[src/rtl/irq_ctrl.sv]
// Three-line interrupt controller: synchronises raw requests, latches edges as
// pending, applies mask/enable and fixed priority, and hands one vector at a time to the core.
module irq_ctrl #(
    parameter logic [31:0] VEC_BASE   = 32'h0000_0800,
    parameter logic [31:0] VEC_STRIDE = 32'h0000_0020
) (
    input  logic        Clock,
    input  logic        Reset,
    input  logic        ir0,
    input  logic        ir1,
    input  logic        ir2,
    input  logic        int_en,
    input  logic        mask_we,
    input  logic [2:0]  mask_wdata,
    input  logic        int_ack,
    input  logic        eret,
    output logic        int_req,
    output logic [1:0]  int_id,
    output logic [31:0] int_vector,
    output logic [2:0]  pending,
    output logic [2:0]  in_service,
    output logic [2:0]  lost
);

    localparam int unsigned N_LINES = 3;
    localparam int unsigned ID_W    = 2;

    typedef enum logic {
        ST_IDLE = 1'b0,
        ST_REQ  = 1'b1
    } state_e;

    state_e              state_q, state_d;
    logic [ID_W-1:0]     int_id_q, int_id_d;
    logic [N_LINES-1:0]  s1_q, s1_d, s2_q, s2_d, s3_q, s3_d;
    logic [N_LINES-1:0]  pending_q, pending_d;
    logic [N_LINES-1:0]  in_service_q, in_service_d;
    logic [N_LINES-1:0]  lost_q, lost_d;
    logic [N_LINES-1:0]  mask_q, mask_d;

    logic [N_LINES-1:0]  rise_c;
    logic [N_LINES-1:0]  blocked_c;
    logic [N_LINES-1:0]  elig_c;
    logic [N_LINES-1:0]  ack_vec_c;
    logic [N_LINES-1:0]  eret_clr_c;
    logic                ack_fire_c;

    // Edge detection, eligibility and handshake decode
    always_comb begin
        rise_c       = s2_q & ~s3_q;
        blocked_c[0] = in_service_q[0];
        blocked_c[1] = |in_service_q[1:0];
        blocked_c[2] = |in_service_q;
        elig_c       = pending_q & mask_q & {N_LINES{int_en}} & ~blocked_c;
        ack_fire_c   = (state_q == ST_REQ) & int_ack;
        ack_vec_c    = ack_fire_c ? N_LINES'(3'b001 << int_id_q) : '0;
        // lowest set index is the highest-priority level in service
        eret_clr_c   = eret ? (in_service_q & (~in_service_q + N_LINES'(1))) : '0;
    end

    // Datapath next-state: eret retires before ack sets, rise beats ack-clear
    always_comb begin
        s1_d         = {ir2, ir1, ir0};
        s2_d         = s1_q;
        s3_d         = s2_q;
        in_service_d = (in_service_q & ~eret_clr_c) | ack_vec_c;
        pending_d    = (pending_q & ~ack_vec_c) | rise_c;
        lost_d       = (mask_we ? '0 : lost_q) | (rise_c & pending_q & ~ack_vec_c);
        mask_d       = mask_we ? mask_wdata : mask_q;
    end

    always_ff @(posedge Clock or posedge Reset) begin
        if (Reset) begin
            s1_q         <= '0;
            s2_q         <= '0;
            s3_q         <= '0;
            pending_q    <= '0;
            in_service_q <= '0;
            lost_q       <= '0;
            mask_q       <= '0;
        end else begin
            s1_q         <= s1_d;
            s2_q         <= s2_d;
            s3_q         <= s3_d;
            pending_q    <= pending_d;
            in_service_q <= in_service_d;
            lost_q       <= lost_d;
            mask_q       <= mask_d;
        end
    end

    // FSM state register
    always_ff @(posedge Clock or posedge Reset) begin
        if (Reset) begin
            state_q  <= ST_IDLE;
            int_id_q <= '0;
        end else begin
            state_q  <= state_d;
            int_id_q <= int_id_d;
        end
    end

    // FSM next-state: int_id is frozen while a request is presented
    always_comb begin
        state_d  = state_q;
        int_id_d = int_id_q;
        case (state_q)
            ST_IDLE: begin
                if (|elig_c) begin
                    state_d = ST_REQ;
                    if (elig_c[0])      int_id_d = ID_W'(0);
                    else if (elig_c[1]) int_id_d = ID_W'(1);
                    else                int_id_d = ID_W'(2);
                end
            end
            ST_REQ: begin
                if (ack_fire_c || !elig_c[int_id_q]) state_d = ST_IDLE;
            end
            default: state_d = ST_IDLE;
        endcase
    end

    // FSM / register outputs
    always_comb begin
        int_req    = (state_q == ST_REQ);
        int_id     = int_id_q;
        int_vector = VEC_BASE + 32'(int_id_q) * VEC_STRIDE;
        pending    = pending_q;
        in_service = in_service_q;
        lost       = lost_q;
    end

endmodule
[config.mk]
export PLATFORM = ihp-sg13g2
export DESIGN_NAME = irq_ctrl
export DESIGN_NICKNAME = d
export VERILOG_FILES = /design/src/rtl/irq_ctrl.sv
export SDC_FILE = /design/constraint.sdc
export NUM_CORES = 1
export LEC_CHECK = 0
export ABC_AREA = 1
export ABC_CLOCK_PERIOD_IN_PS = 1600
export BUFFER_PORTS_ARGS = -buffer_cell sg13g2_buf_2
export CAP_MARGIN = 20
export CORE_UTILIZATION = 40
export DETAILED_ROUTE_END_ITERATION = 10
export PLACE_DENSITY_LB_ADDON = 0.15
export SLEW_MARGIN = 20
export SYNTH_ARGS = -nofsm -noshare
export SYNTH_HDL_FRONTEND = slang
export SYNTH_SLANG_ARGS = --single-unit
export TNS_END_PERCENT = 10
[constraint.sdc]
create_clock -name Clock -period 1.6 [get_ports Clock]
set_input_delay 0.48 -clock Clock [delete_from_list [all_inputs] [get_ports Clock]]
set_output_delay 0.48 -clock Clock [all_outputs]
set_load 0.01 [all_outputs]
Word-level counts from Yosys, hierarchy flattened
Cells that the tools add are included.
- register bits after elaboration: 24
- output and inout bits: 44
- add/subtract/negate cells: 2
- order comparisons: 1
- shifts and indexed selects: 1
- mux-type cells: 10
- bitwise logic cells: 19
- reduce and logical (&&, ||, !) cells: 6
- operators by type and width (operator ; count):
    $and 3x3->3 ; 9
    $not 3->3 ; 5
    $add 12x7->13 const A ; 1
    $mux 3 ; 3
    $or 3x3->3 ; 3
    $reduce_or 3->1 ; 2
    $mux 2 ; 2
    $add 3x1->3 const B ; 1
    $lt 2x3->1 const B ; 1
    $mux 1 ; 3
    $shl 1x2->3 const A ; 1
    $bmux 1 s2 ; 1
    $pmux 1 s2 ; 1
    $reduce_and 2->1 ; 1
    $reduce_or 2->1 ; 1
    $and 1x1->1 ; 1
    $logic_not 1->1 ; 1
    $logic_or 1x1->1 ; 1
    $not 1->1 ; 1

Longest topological paths before layout
Gate-level depths: netlist of run 1.
- word-level depth: 9
- depth in mapped cells: 7
- mapped depth without buffers: 7

Worst setup path before layout of run 1
Ideal clock, no wire load.
- kind: input to register
- start: input int_en
- end: register int_id_q[0] (netlist: int_id[0])
- library setup time: 0.119 ns
- data arrival time: 0.877 ns
- path slack: 0.604 ns
- stages on the path: 5
- buffers on the path: 0
- cells stage by stage: inv_2 nor3_2 nand3_1 or2_1 nand2_2
- longest elaborated chain between the ends: 4
- elaborated cells between the ends (all ways): 6
- those cells by class: mux: 2; bitwise: 2; reduce/logical: 2
- ends and longest elaborated chain (element ; line ; RTL):
    start: declaration ; 12 ; input logic int_en,
    $and 3x3->3 * (2 in a row) ; 54 ; elig_c = pending_q & mask_q & {N_LINES{int_en}} & ~blocked_c;
    $reduce_or 3->1 or $mux 2 (tied branches) ; 109, 112 ;
    $reduce_and 2->1 (no source line) or $mux 2 (tied branches) ; n/a ;
    end signal: assignment ; 99 ; int_id_q <= int_id_d;
    end: declaration ; 34 ; logic [ID_W-1:0] int_id_q, int_id_d;
Mark *: on every way between the ends. The rest lies on a longest branch, timed or not.
A chain may end at the register's enable or synchronous reset.

Worst setup path in the final report of run 1
- start: register int_id_q[1] (netlist: int_id[1])
- end: output int_vector[6]
- longest elaborated chain between the ends: 1
- ends and longest elaborated chain (element ; line ; RTL):
    $add 12x7->13 ; 127 ; int_vector = VEC_BASE + 32'(int_id_q) * VEC_STRIDE;
    end: declaration ; 19 ; output logic [31:0] int_vector,
No other way between the ends.

==> run metrics, run 1 <==
worst reg2reg path endpoint int_id[0]; Crit path max-delay family flip-flops; Max-slew headroom 0.911; xor/xnor cell area share of the yosys netlist 0; compound-cell area share of the yosys netlist 0.0327; maximum vdd drop 5.15 mV; Max clock buf depth 2; GRT overflow 0; row cnt 18; Num CTS Buffers 5; simple-gate share of the synthesized area 0.193; DRC Markers 0; fin cells 149; full die area 11000 um2; Placer Congestion 0.501; Tmin final 1040 ps; Max Cap Viol 0; initial core utilization 0.413; hold_ws 202 ps; CP arrival 560 ps; Post-Place Cell Area 2160 um2; CP Depth 1; root buf cell buf_2; ordered list of cells on the worst path buf_2; post-synth top area cell dfrbpq_1; Leakage 162 nW; first-pass GRT wire length 5.22 mm; Slew Viols, Final 0; area delta synth->final 13.6%; HP Start s1_q[2]; Reg2Reg Setup Slack 770 ps; Crit. End Element output port; Synth Flop Type dfrbpq_1; total power 1.48 mW; kind of critical path register to output port; diode count 0; reg-to-reg startpoint in_service[1]; area share of the largest cell type after synthesis 0.606; Worst Max-Slew Pin Slew 223 ps; vias in the first global route 760; post-route cell area 2210 um2; Hold Path Stages 0; TritonCTS clock tree done; Placed Instances 144; WL/cell 22.9 um; clk_skew 5.95 ps; Final #Nets 163; Worst Hold Class register to register; total of flip-flops plus latches after synthesis 24; antenna-violating nets left 0; Hold Path End s2_q[2]; Peak Freq 0.962 GHz; Synth cell types 18; Core ar. 4700 um2; Synth area leaders dfrbpq_1 61%, buf_1 12%, nand2_1 7.5%, nand3_1 3.7%, nand2b_1 2.8%; mux share of post-synthesis cell area 0.0187; post-route setup TNS 0 ps; Total Wirelength 3.41 mm; pin count of the biggest net entering global routing 9; Post-Syn Area 1940 um2; slowest stage delay, CP 240 ps; Syn. warnings 1; max-fanout violation count 0; tapcell count 0; Post-CTS Resized 0; drt initial violations 43; worst skew pair latency 200 ps; CP bufs+invs 1; outcome complete, no violations; most frequent cells after synthesis 32 x buf_1, 24 x dfrbpq_1, 20 x nand2_1, 8 x nand3_1, 7 x inv_1; RSZ-0062 raised after global routing no; CTS Sinks 24; vias per inst 4.66; I/O Buffers 25; dpl hpwl 2.82 mm; Tot GR Track Use 0.0466; FF-to-FF path depth 4; syn_area_per_cell 16.2 um2; Gate Count Post-Synth 120; DR vias 695; antenna violations before repair 0; CTS H-tree depth 2; postcts setup bufs 0; Final Hold Viols 0; Pwr per Cell Area 671 nW/um2; main combinational cell family by area after synthesis simple AND/OR/NAND/NOR gates; drt first pass iters 4; Final period util 0.650; die height 105 um; clock-pin slew on the worst setup and hold paths 70 ps; CP Data Required Time 1120 ps; slowest CP cell dfrbpq_1; Final setup viols 0; worst-path fanout max 5; startpoint type of the worst setup path register; CTS Hold Bufs 0; Die Wd 105 um; sequential-to-total area share from yosys stat 0.606; I/O Pins 56; most common cell in the netlist buf_1; share of layout cells above drive strength 1 0.221
## area by class of cell
cell class,instances,area (um2)
Timing Repair Buffer,28,249
Fill cell,295,2500
Tie cell,30,218
Clock buffer,5,45.4
Inverter,8,45.4
Multi-Input combinational cell,54,474
Sequential cell,24,1180
## cells in the final DEF, fill, tap and decap left out
master,instances
tielo,29
nand2_2,1
nand2b_1,6
dfrbpq_1,24
tiehi,1
inv_2,1
a21oi_1,1
buf_2,30
nand4_1,1
or2_1,1
inv_1,7
nor2b_1,2
nor3_2,1
o21ai_1,6
nand2_1,20
nand3_1,8
nor2_1,5
buf_1,3
mux2_1,2
## power by group
group          total (mW)  switching, mW  internal, mW
logic               0.303          0.176         0.128
clock network       0.179          0.116        0.0625
registers           0.998         0.0557         0.942
total                1.48          0.347          1.13
## through the flow
step / setup WS, ps / util
final: 560 / 0.469
after global routing: 489 / 0.469
after CTS: 550 / 0.469
after detailed placement: 453 / 0.459
after global placement: 502 / 0.459
after floorplan: 503 / -
## registers in the layout, summed over array words and instances, names as in the netlist
| name | cells |
|---|---|
| pending | 3 |
| s2_q | 3 |
| in_service | 3 |
| int_req | 1 |
| mask_q | 3 |
| int_id | 2 |
| s1_q | 3 |
| lost | 3 |
| s3_q | 3 |
## layer usage
metal | track usage | share of wire | wire length [um] | vias up
Metal1 | - | - | - | 392
Metal2 | 0.120 | 0.56 | 1890 | 292
Metal3 | 0.0718 | 0.43 | 1480 | 9
Metal4 | 0.000903 | 0.0091 | 31 | 2
Metal5 | 0 | 0.0012 | 4 | -
## cell families after synthesis
group                  count (synthesis)
DFF                                   24
other                                  2
muxes                                  2
AOI/OAI and AO/OA                      7
buffers and inverters                 40
and+or+nand+nor                       45
## worst max-delay path by stage
stage	start	end	slack, ps
after global placement	int_en	int_id[0]	500
after floorplan	Reset	in_service[0]	500
final	int_id[1]	int_vector[6]	560
after detailed placement	int_en	int_id[0]	450
after global routing	int_id[1]	int_vector[6]	490
after CTS	int_id[1]	int_vector[6]	550
Power figures use the tool's default switching activity.
==> run 2, diff against run 1 <==
- ABC_AREA: 1 -> 0
- ABC_CLOCK_PERIOD_IN_PS: 1600 -> 1000
- clock period: 1.6 -> 1 ns (I/O delays scaled with it)
==> run 2 against run 1 <==
Against the previous run: clock power is 58% higher; non-clock buffer count unchanged; design area increased by 0.16%; final cell count is 5.4% lower; register-to-register slack got worse by 620 ps; area after synthesis did not move; critical path type unchanged; count of clock-buffer cells in the layout did not move; die area stayed put; clock skew down 1.1 ps.
==> run metrics, run 2 <==
antenna-violating nets left 0 (unchanged); compound-cell area share of the yosys netlist 0.0729 (+0.0402); vias in the first global route 790 (+3.9%); xor/xnor cell area share of the yosys netlist 0 (unchanged); die height 105 um (unchanged); Crit. End Element output port; pin count of the biggest net entering global routing 9 (unchanged); first-pass GRT wire length 5.34 mm (+2.2%); clock-pin slew on the worst setup and hold paths 70 ps (about the same); Pwr per Cell Area 1140 nW/um2 (+71%); postcts setup bufs 0 (unchanged); total of flip-flops plus latches after synthesis 24 (unchanged); area share of the largest cell type after synthesis 0.606 (about the same); post-route setup TNS 0 ps (unchanged); DRC Markers 0 (unchanged); most common cell in the netlist buf_1; dpl hpwl 2.82 mm (about the same); outcome complete, no violations; Placer Congestion 0.501 (about the same); Final period util 0.908; Max clock buf depth 2 (unchanged); most frequent cells after synthesis 32 x buf_1, 24 x dfrbpq_1, 11 x o21ai_1, 10 x nand2_1, 9 x nand2b_1; initial core utilization 0.413 (unchanged); maximum vdd drop 11.5 mV (+120%); area delta synth->final 13.8%; CTS Hold Bufs 0 (unchanged); Gate Count Post-Synth 112 (-6.7%); drt first pass iters 4 (unchanged); Metal4 GRT Util 0.00226 (+0.00135); final core utilization 0.470 (+0.000771); DR vias 687 (-1.2%); drt initial violations 33 (-23%); Total Wirelength 3.44 mm (+0.88%); Worst Max-Slew Pin Slew 164 ps (-59.3 ps); mux share of post-synthesis cell area 0.0280 (+0.00935); Metal3 usage 0.0671 (-0.00470); GRT overflow 0 (unchanged); sequential-to-total area share from yosys stat 0.606 (about the same); I/O Buffers 25 (unchanged); main combinational cell family by area after synthesis simple AND/OR/NAND/NOR gates; kind of critical path register to output port; CP arrival 610 ps (+50 ps); Die Wd 105 um (unchanged); Crit path max-delay family flip-flops; RSZ-0062 raised after global routing no; Synth Flop Type dfrbpq_1; Max-slew headroom 0.935 (+0.0237); commonest non-fill, non-tap cell in the layout buf_2; Core ar. 4700 um2 (unchanged); Register Area 1180 um2 (unchanged); share of layout cells above drive strength 1 0.248 (+0.0268); Metal2 GRT Util 0.127 (+0.00677); Final #Nets 155 (-4.9%); Synth cell types 19 (+1); slowest stage delay, CP 280 ps (+40 ps); diode count 0 (unchanged); Num CTS Buffers 5 (unchanged); root buf cell buf_2; worst-path fanout max 7 (+2); row cnt 18 (unchanged); multi-input combinational cell area 503 um2 (+6.1%); post-synth top area cell dfrbpq_1; clk_skew 4.88 ps (-1.07 ps); worst skew pair latency 190 ps (about the same); Slew Viols, Final 0 (unchanged); tapcell count 0 (unchanged); vias per inst 4.87 (+4.5%); Final Hold Viols 0 (unchanged); CTS Sinks 24 (unchanged); antenna violations before repair 0 (unchanged); slowest CP cell dfrbpq_1; Max Cap Viol 0 (unchanged); Post-Syn Area 1940 um2 (unchanged); Synth area leaders dfrbpq_1 61%, buf_1 12%, o21ai_1 5.1%, nand2b_1 4.2%, nand2_1 3.7%; fill count 292 (-1.0%); CP Data Required Time 700 ps (-420 ps); I/O Pins 56 (unchanged); Final setup viols 0 (unchanged); Syn. warnings 1 (unchanged); startpoint type of the worst setup path register; Leakage 163 nW (+0.25%); Tmin final 908 ps; max-fanout violation count 0 (unchanged); Tot GR Track Use 0.0470 (+0.000387); simple-gate share of the synthesized area 0.158 (-0.0346); Post-CTS Resized 0 (unchanged); WL/cell 24.4 um (+6.6%); syn_area_per_cell 17.3 um2 (+7.1%); CP bufs+invs 1 (unchanged); most frequent cells in the layout 32 x buf_2, 29 x tielo, 24 x dfrbpq_1; Peak Freq 1.10 GHz; GRT Max-Usage Layer Metal2; full die area 11000 um2 (unchanged); CTS H-tree depth 2 (unchanged); ordered list of cells on the worst path buf_2; TritonCTS clock tree done; Worst Hold Class input pin to register
run 2: changes by cell type after synthesis, sizes merged, moves of 2 or more:
cell / before / now
nor2b: 2 / 0
nand2: 21 / 10
o21ai: 6 / 11
nand3b: 0 / 2
nand2b: 6 / 10
nor3: 1 / 4
inv: 8 / 3
nor2: 5 / 3
nand3: 8 / 0
nor4: 0 / 2
run 2: kinds of logic (layout without fill, tap and decap cells):
kind of cell,after synthesis,count (layout)
mux,3,3
other cells,2,30
simple gates,33,33
compound gates,15,15
buf+inv,35,36
flops,24,24
run 2: metal layers:
layer   vias up  wire length, um
Metal1      383                -
Metal5        -                0
Metal4        0               31
Metal2      300             2040
Metal3        4             1370
run 2: path summary, 6_finish.rpt:
kind | slack [ps] | cells past startpoint | to | start
setup / recovery | 90 | 1 | in_service[1] | in_service[1]
hold / removal | 190 | 1 | s1_q[2] | ir2
setup reg to reg | 150 | 4 | int_req | in_service[0]
hold reg to reg | 200 | 0 | s2_q[0] | s1_q[0]
max in group asynchronous | 380 | 3 | pending[0] | Reset
min in group asynchronous | 390 | 2 | s1_q[0] | Reset
run 2: cell type report:
class | instances | area share
tie cells | 30 | 0.0985
multi-input cells | 51 | 0.227
flip-flops and latches | 24 | 0.532
inverters | 3 | 0.00739
repair buffers | 28 | 0.114
clock buffers | 5 | 0.0205
run 2: per-stage QoR:
stage	std cells	total power [mW]	hold slack (ps)	setup slack (ps)	cell area (um2)
floorplan	140	2.03	184	83.0	2140
finish	141	2.53	188	92.2	2210
CTS	141	2.55	176	62.8	2210
global placement	136	2.27	186	77.7	2160
detailed placement	136	2.28	187	63.3	2160
global route	141	2.68	155	15.8	2210
run 2: power breakdown:
group	switching (mW)	internal [mW]
Sequential	0.123	1.55
Combinational	0.317	0.257
Clock	0.182	0.100
Total	0.622	1.91
==> run 3, diff against run 2 <==
- RECOVER_POWER: not set -> 25
==> run 3 against run 2 <==
Against the previous run: non-clock buffer count did not move; sequential cell count did not move; sequential power barely moved; power barely moved; combinational power barely moved; utilization barely moved; critical path depth did not move; first-iteration DRC count rose by 6.1%; clock power barely moved; global-route usage did not move; count of clock-buffer cells in the layout did not move; worst setup slack did not move; largest power group unchanged.
==> run metrics, run 3 (synthesis gave the netlist of run 2 again) <==
outcome complete, no violations; Max Cap Viol 0 (unchanged); Worst Setup EP in_service[1]; worst reg2reg path endpoint int_req; initial core utilization 0.413 (unchanged); antenna violations before repair 0 (unchanged); Total Wirelength 3.44 mm (about the same); drt first pass iters 4 (unchanged); Pwr per Cell Area 1140 nW/um2 (about the same); Post-CTS Resized 0 (unchanged); antenna-violating nets left 0 (unchanged); Max clock buf depth 2 (unchanged); ordered list of cells on the worst path buf_2; CTS Hold Bufs 0 (unchanged); clock-pin slew on the worst setup and hold paths 70 ps (about the same); CP arrival 610 ps (about the same); most frequent cells in the layout 31 x buf_2, 29 x tielo, 24 x dfrbpq_1; critical path startpoint in_service[1]; CP Depth 1 (unchanged); drt initial violations 35 (+6.1%); DR vias 687 (unchanged); Metal4 WL 31 um (unchanged); full die area 11000 um2 (unchanged); Reg2Reg Setup Slack 150 ps (about the same); Metal3 usage 0.0671 (unchanged); WL Metal2 2.03 mm (-0.15%); I/O Pins 56 (unchanged); WL/cell 24.4 um (about the same); Worst Max-Slew Pin Slew 164 ps (unchanged); Final period util 0.908 (unchanged); Final Hold Viols 0 (unchanged); pin count of the biggest net entering global routing 9 (unchanged); clk_skew 4.88 ps (unchanged); max-fanout violation count 0 (unchanged); slowest CP cell dfrbpq_1; Slew Viols, Final 0 (unchanged); vias in the first global route 790 (unchanged); TritonCTS clock tree done; CTS Sinks 24 (unchanged); Num CTS Buffers 5 (unchanged); Tot GR Track Use 0.0470 (unchanged); Peak Freq 1.10 GHz (unchanged); Leakage 163 nW (about the same); first-pass GRT wire length 5.34 mm (unchanged); Placer Congestion 0.501 (unchanged); FF-to-FF path depth 4 (unchanged); DRC Markers 0 (unchanged); Crit. End Element output port; Die Wd 105 um (unchanged); Worst Hold Class input pin to register; Final #Nets 155 (unchanged); dpl hpwl 2.82 mm (unchanged); startpoint type of the worst setup path register; GRT overflow 0 (unchanged); die height 105 um (unchanged); Crit path max-delay family flip-flops; Metal3 WL 1.37 mm (about the same); I/O Buffers 25 (unchanged); CP bufs+invs 1 (unchanged); area delta synth->final 13.7% (about the same); tapcell count 0 (unchanged); GRT Max-Usage Layer Metal2; root buf cell buf_2; Metal4 GRT Util 0.00226 (unchanged); CP Data Required Time 700 ps (about the same); Max-slew headroom 0.935 (unchanged); hold_ws 188 ps (+0.0350 ps); maximum vdd drop 11.5 mV (unchanged); reg-to-reg startpoint in_service[0]; post-route setup TNS 0 ps (unchanged); Core ar. 4700 um2 (unchanged); final setup margin 92.2 ps (unchanged); worst-path fanout max 7 (unchanged); Tmin final 908 ps (unchanged); vias per inst 4.87 (unchanged); worst skew pair latency 190 ps (about the same); postcts setup bufs 0 (unchanged); row cnt 18 (unchanged); kind of critical path register to output port; total power 2.53 mW (about the same); Final setup viols 0 (unchanged); slowest stage delay, CP 280 ps (about the same); CTS H-tree depth 2 (unchanged); commonest non-fill, non-tap cell in the layout buf_2; fin cells 141 (unchanged); Placed Instances 136 (unchanged); pre-CTS WS 63.3 ps (unchanged); RSZ-0062 raised after global routing no; Metal2 GRT Util 0.127 (unchanged); share of layout cells above drive strength 1 0.241 (-0.00709); diode count 0 (unchanged)
## run 3: cell types whose count changed in the layout (fill, tap and decap cells not counted)
cell	delta
buf_1	+1
buf_2	-1
## run 3: cell type report
| cell class | instances | area [um2] |
|---|---|---|
| fillers | 293 | 2490 |
| flip-flops and latches | 24 | 1180 |
| multi-input cells | 51 | 503 |
| repair buffers | 28 | 250 |
| tie cells | 30 | 218 |
| clock buffers | 5 | 45.4 |
| inverters | 3 | 16.3 |
## run 3: how the worst min path moves through the flow
stage          cells after the start  slack, ps     from      end
5_1_grt                            1        150      ir0  s1_q[0]
6_report                           1        190      ir2  s1_q[2]
4_1_cts                            1        180      ir2  s1_q[2]
2_1_floorplan                      0        180  s1_q[0]  s2_q[0]
3_5_place_dp                       0        190  s1_q[0]  s2_q[0]
3_3_place_gp                       0        190  s1_q[2]  s2_q[2]
## run 3: power by group
group	switching (mW)	internal [mW]
Clock	0.182	0.100
Combinational	0.317	0.256
Sequential	0.123	1.55
## run 3: stage by stage
| stage | utilization | area (um2) |
|---|---|---|
| 2_1_floorplan | - | 2140 |
| 3_3_place_gp | 0.460 | 2160 |
| 3_5_place_dp | 0.460 | 2160 |
| 4_1_cts | 0.470 | 2210 |
| 5_1_grt | 0.470 | 2210 |
| 6_report | 0.470 | 2210 |
## run 3: layer usage
metal,vias to the layer above,part of all wire
Metal1,383,-
Metal2,300,0.59
Metal3,4,0.40
Metal4,0,0.0090
Metal5,-,0
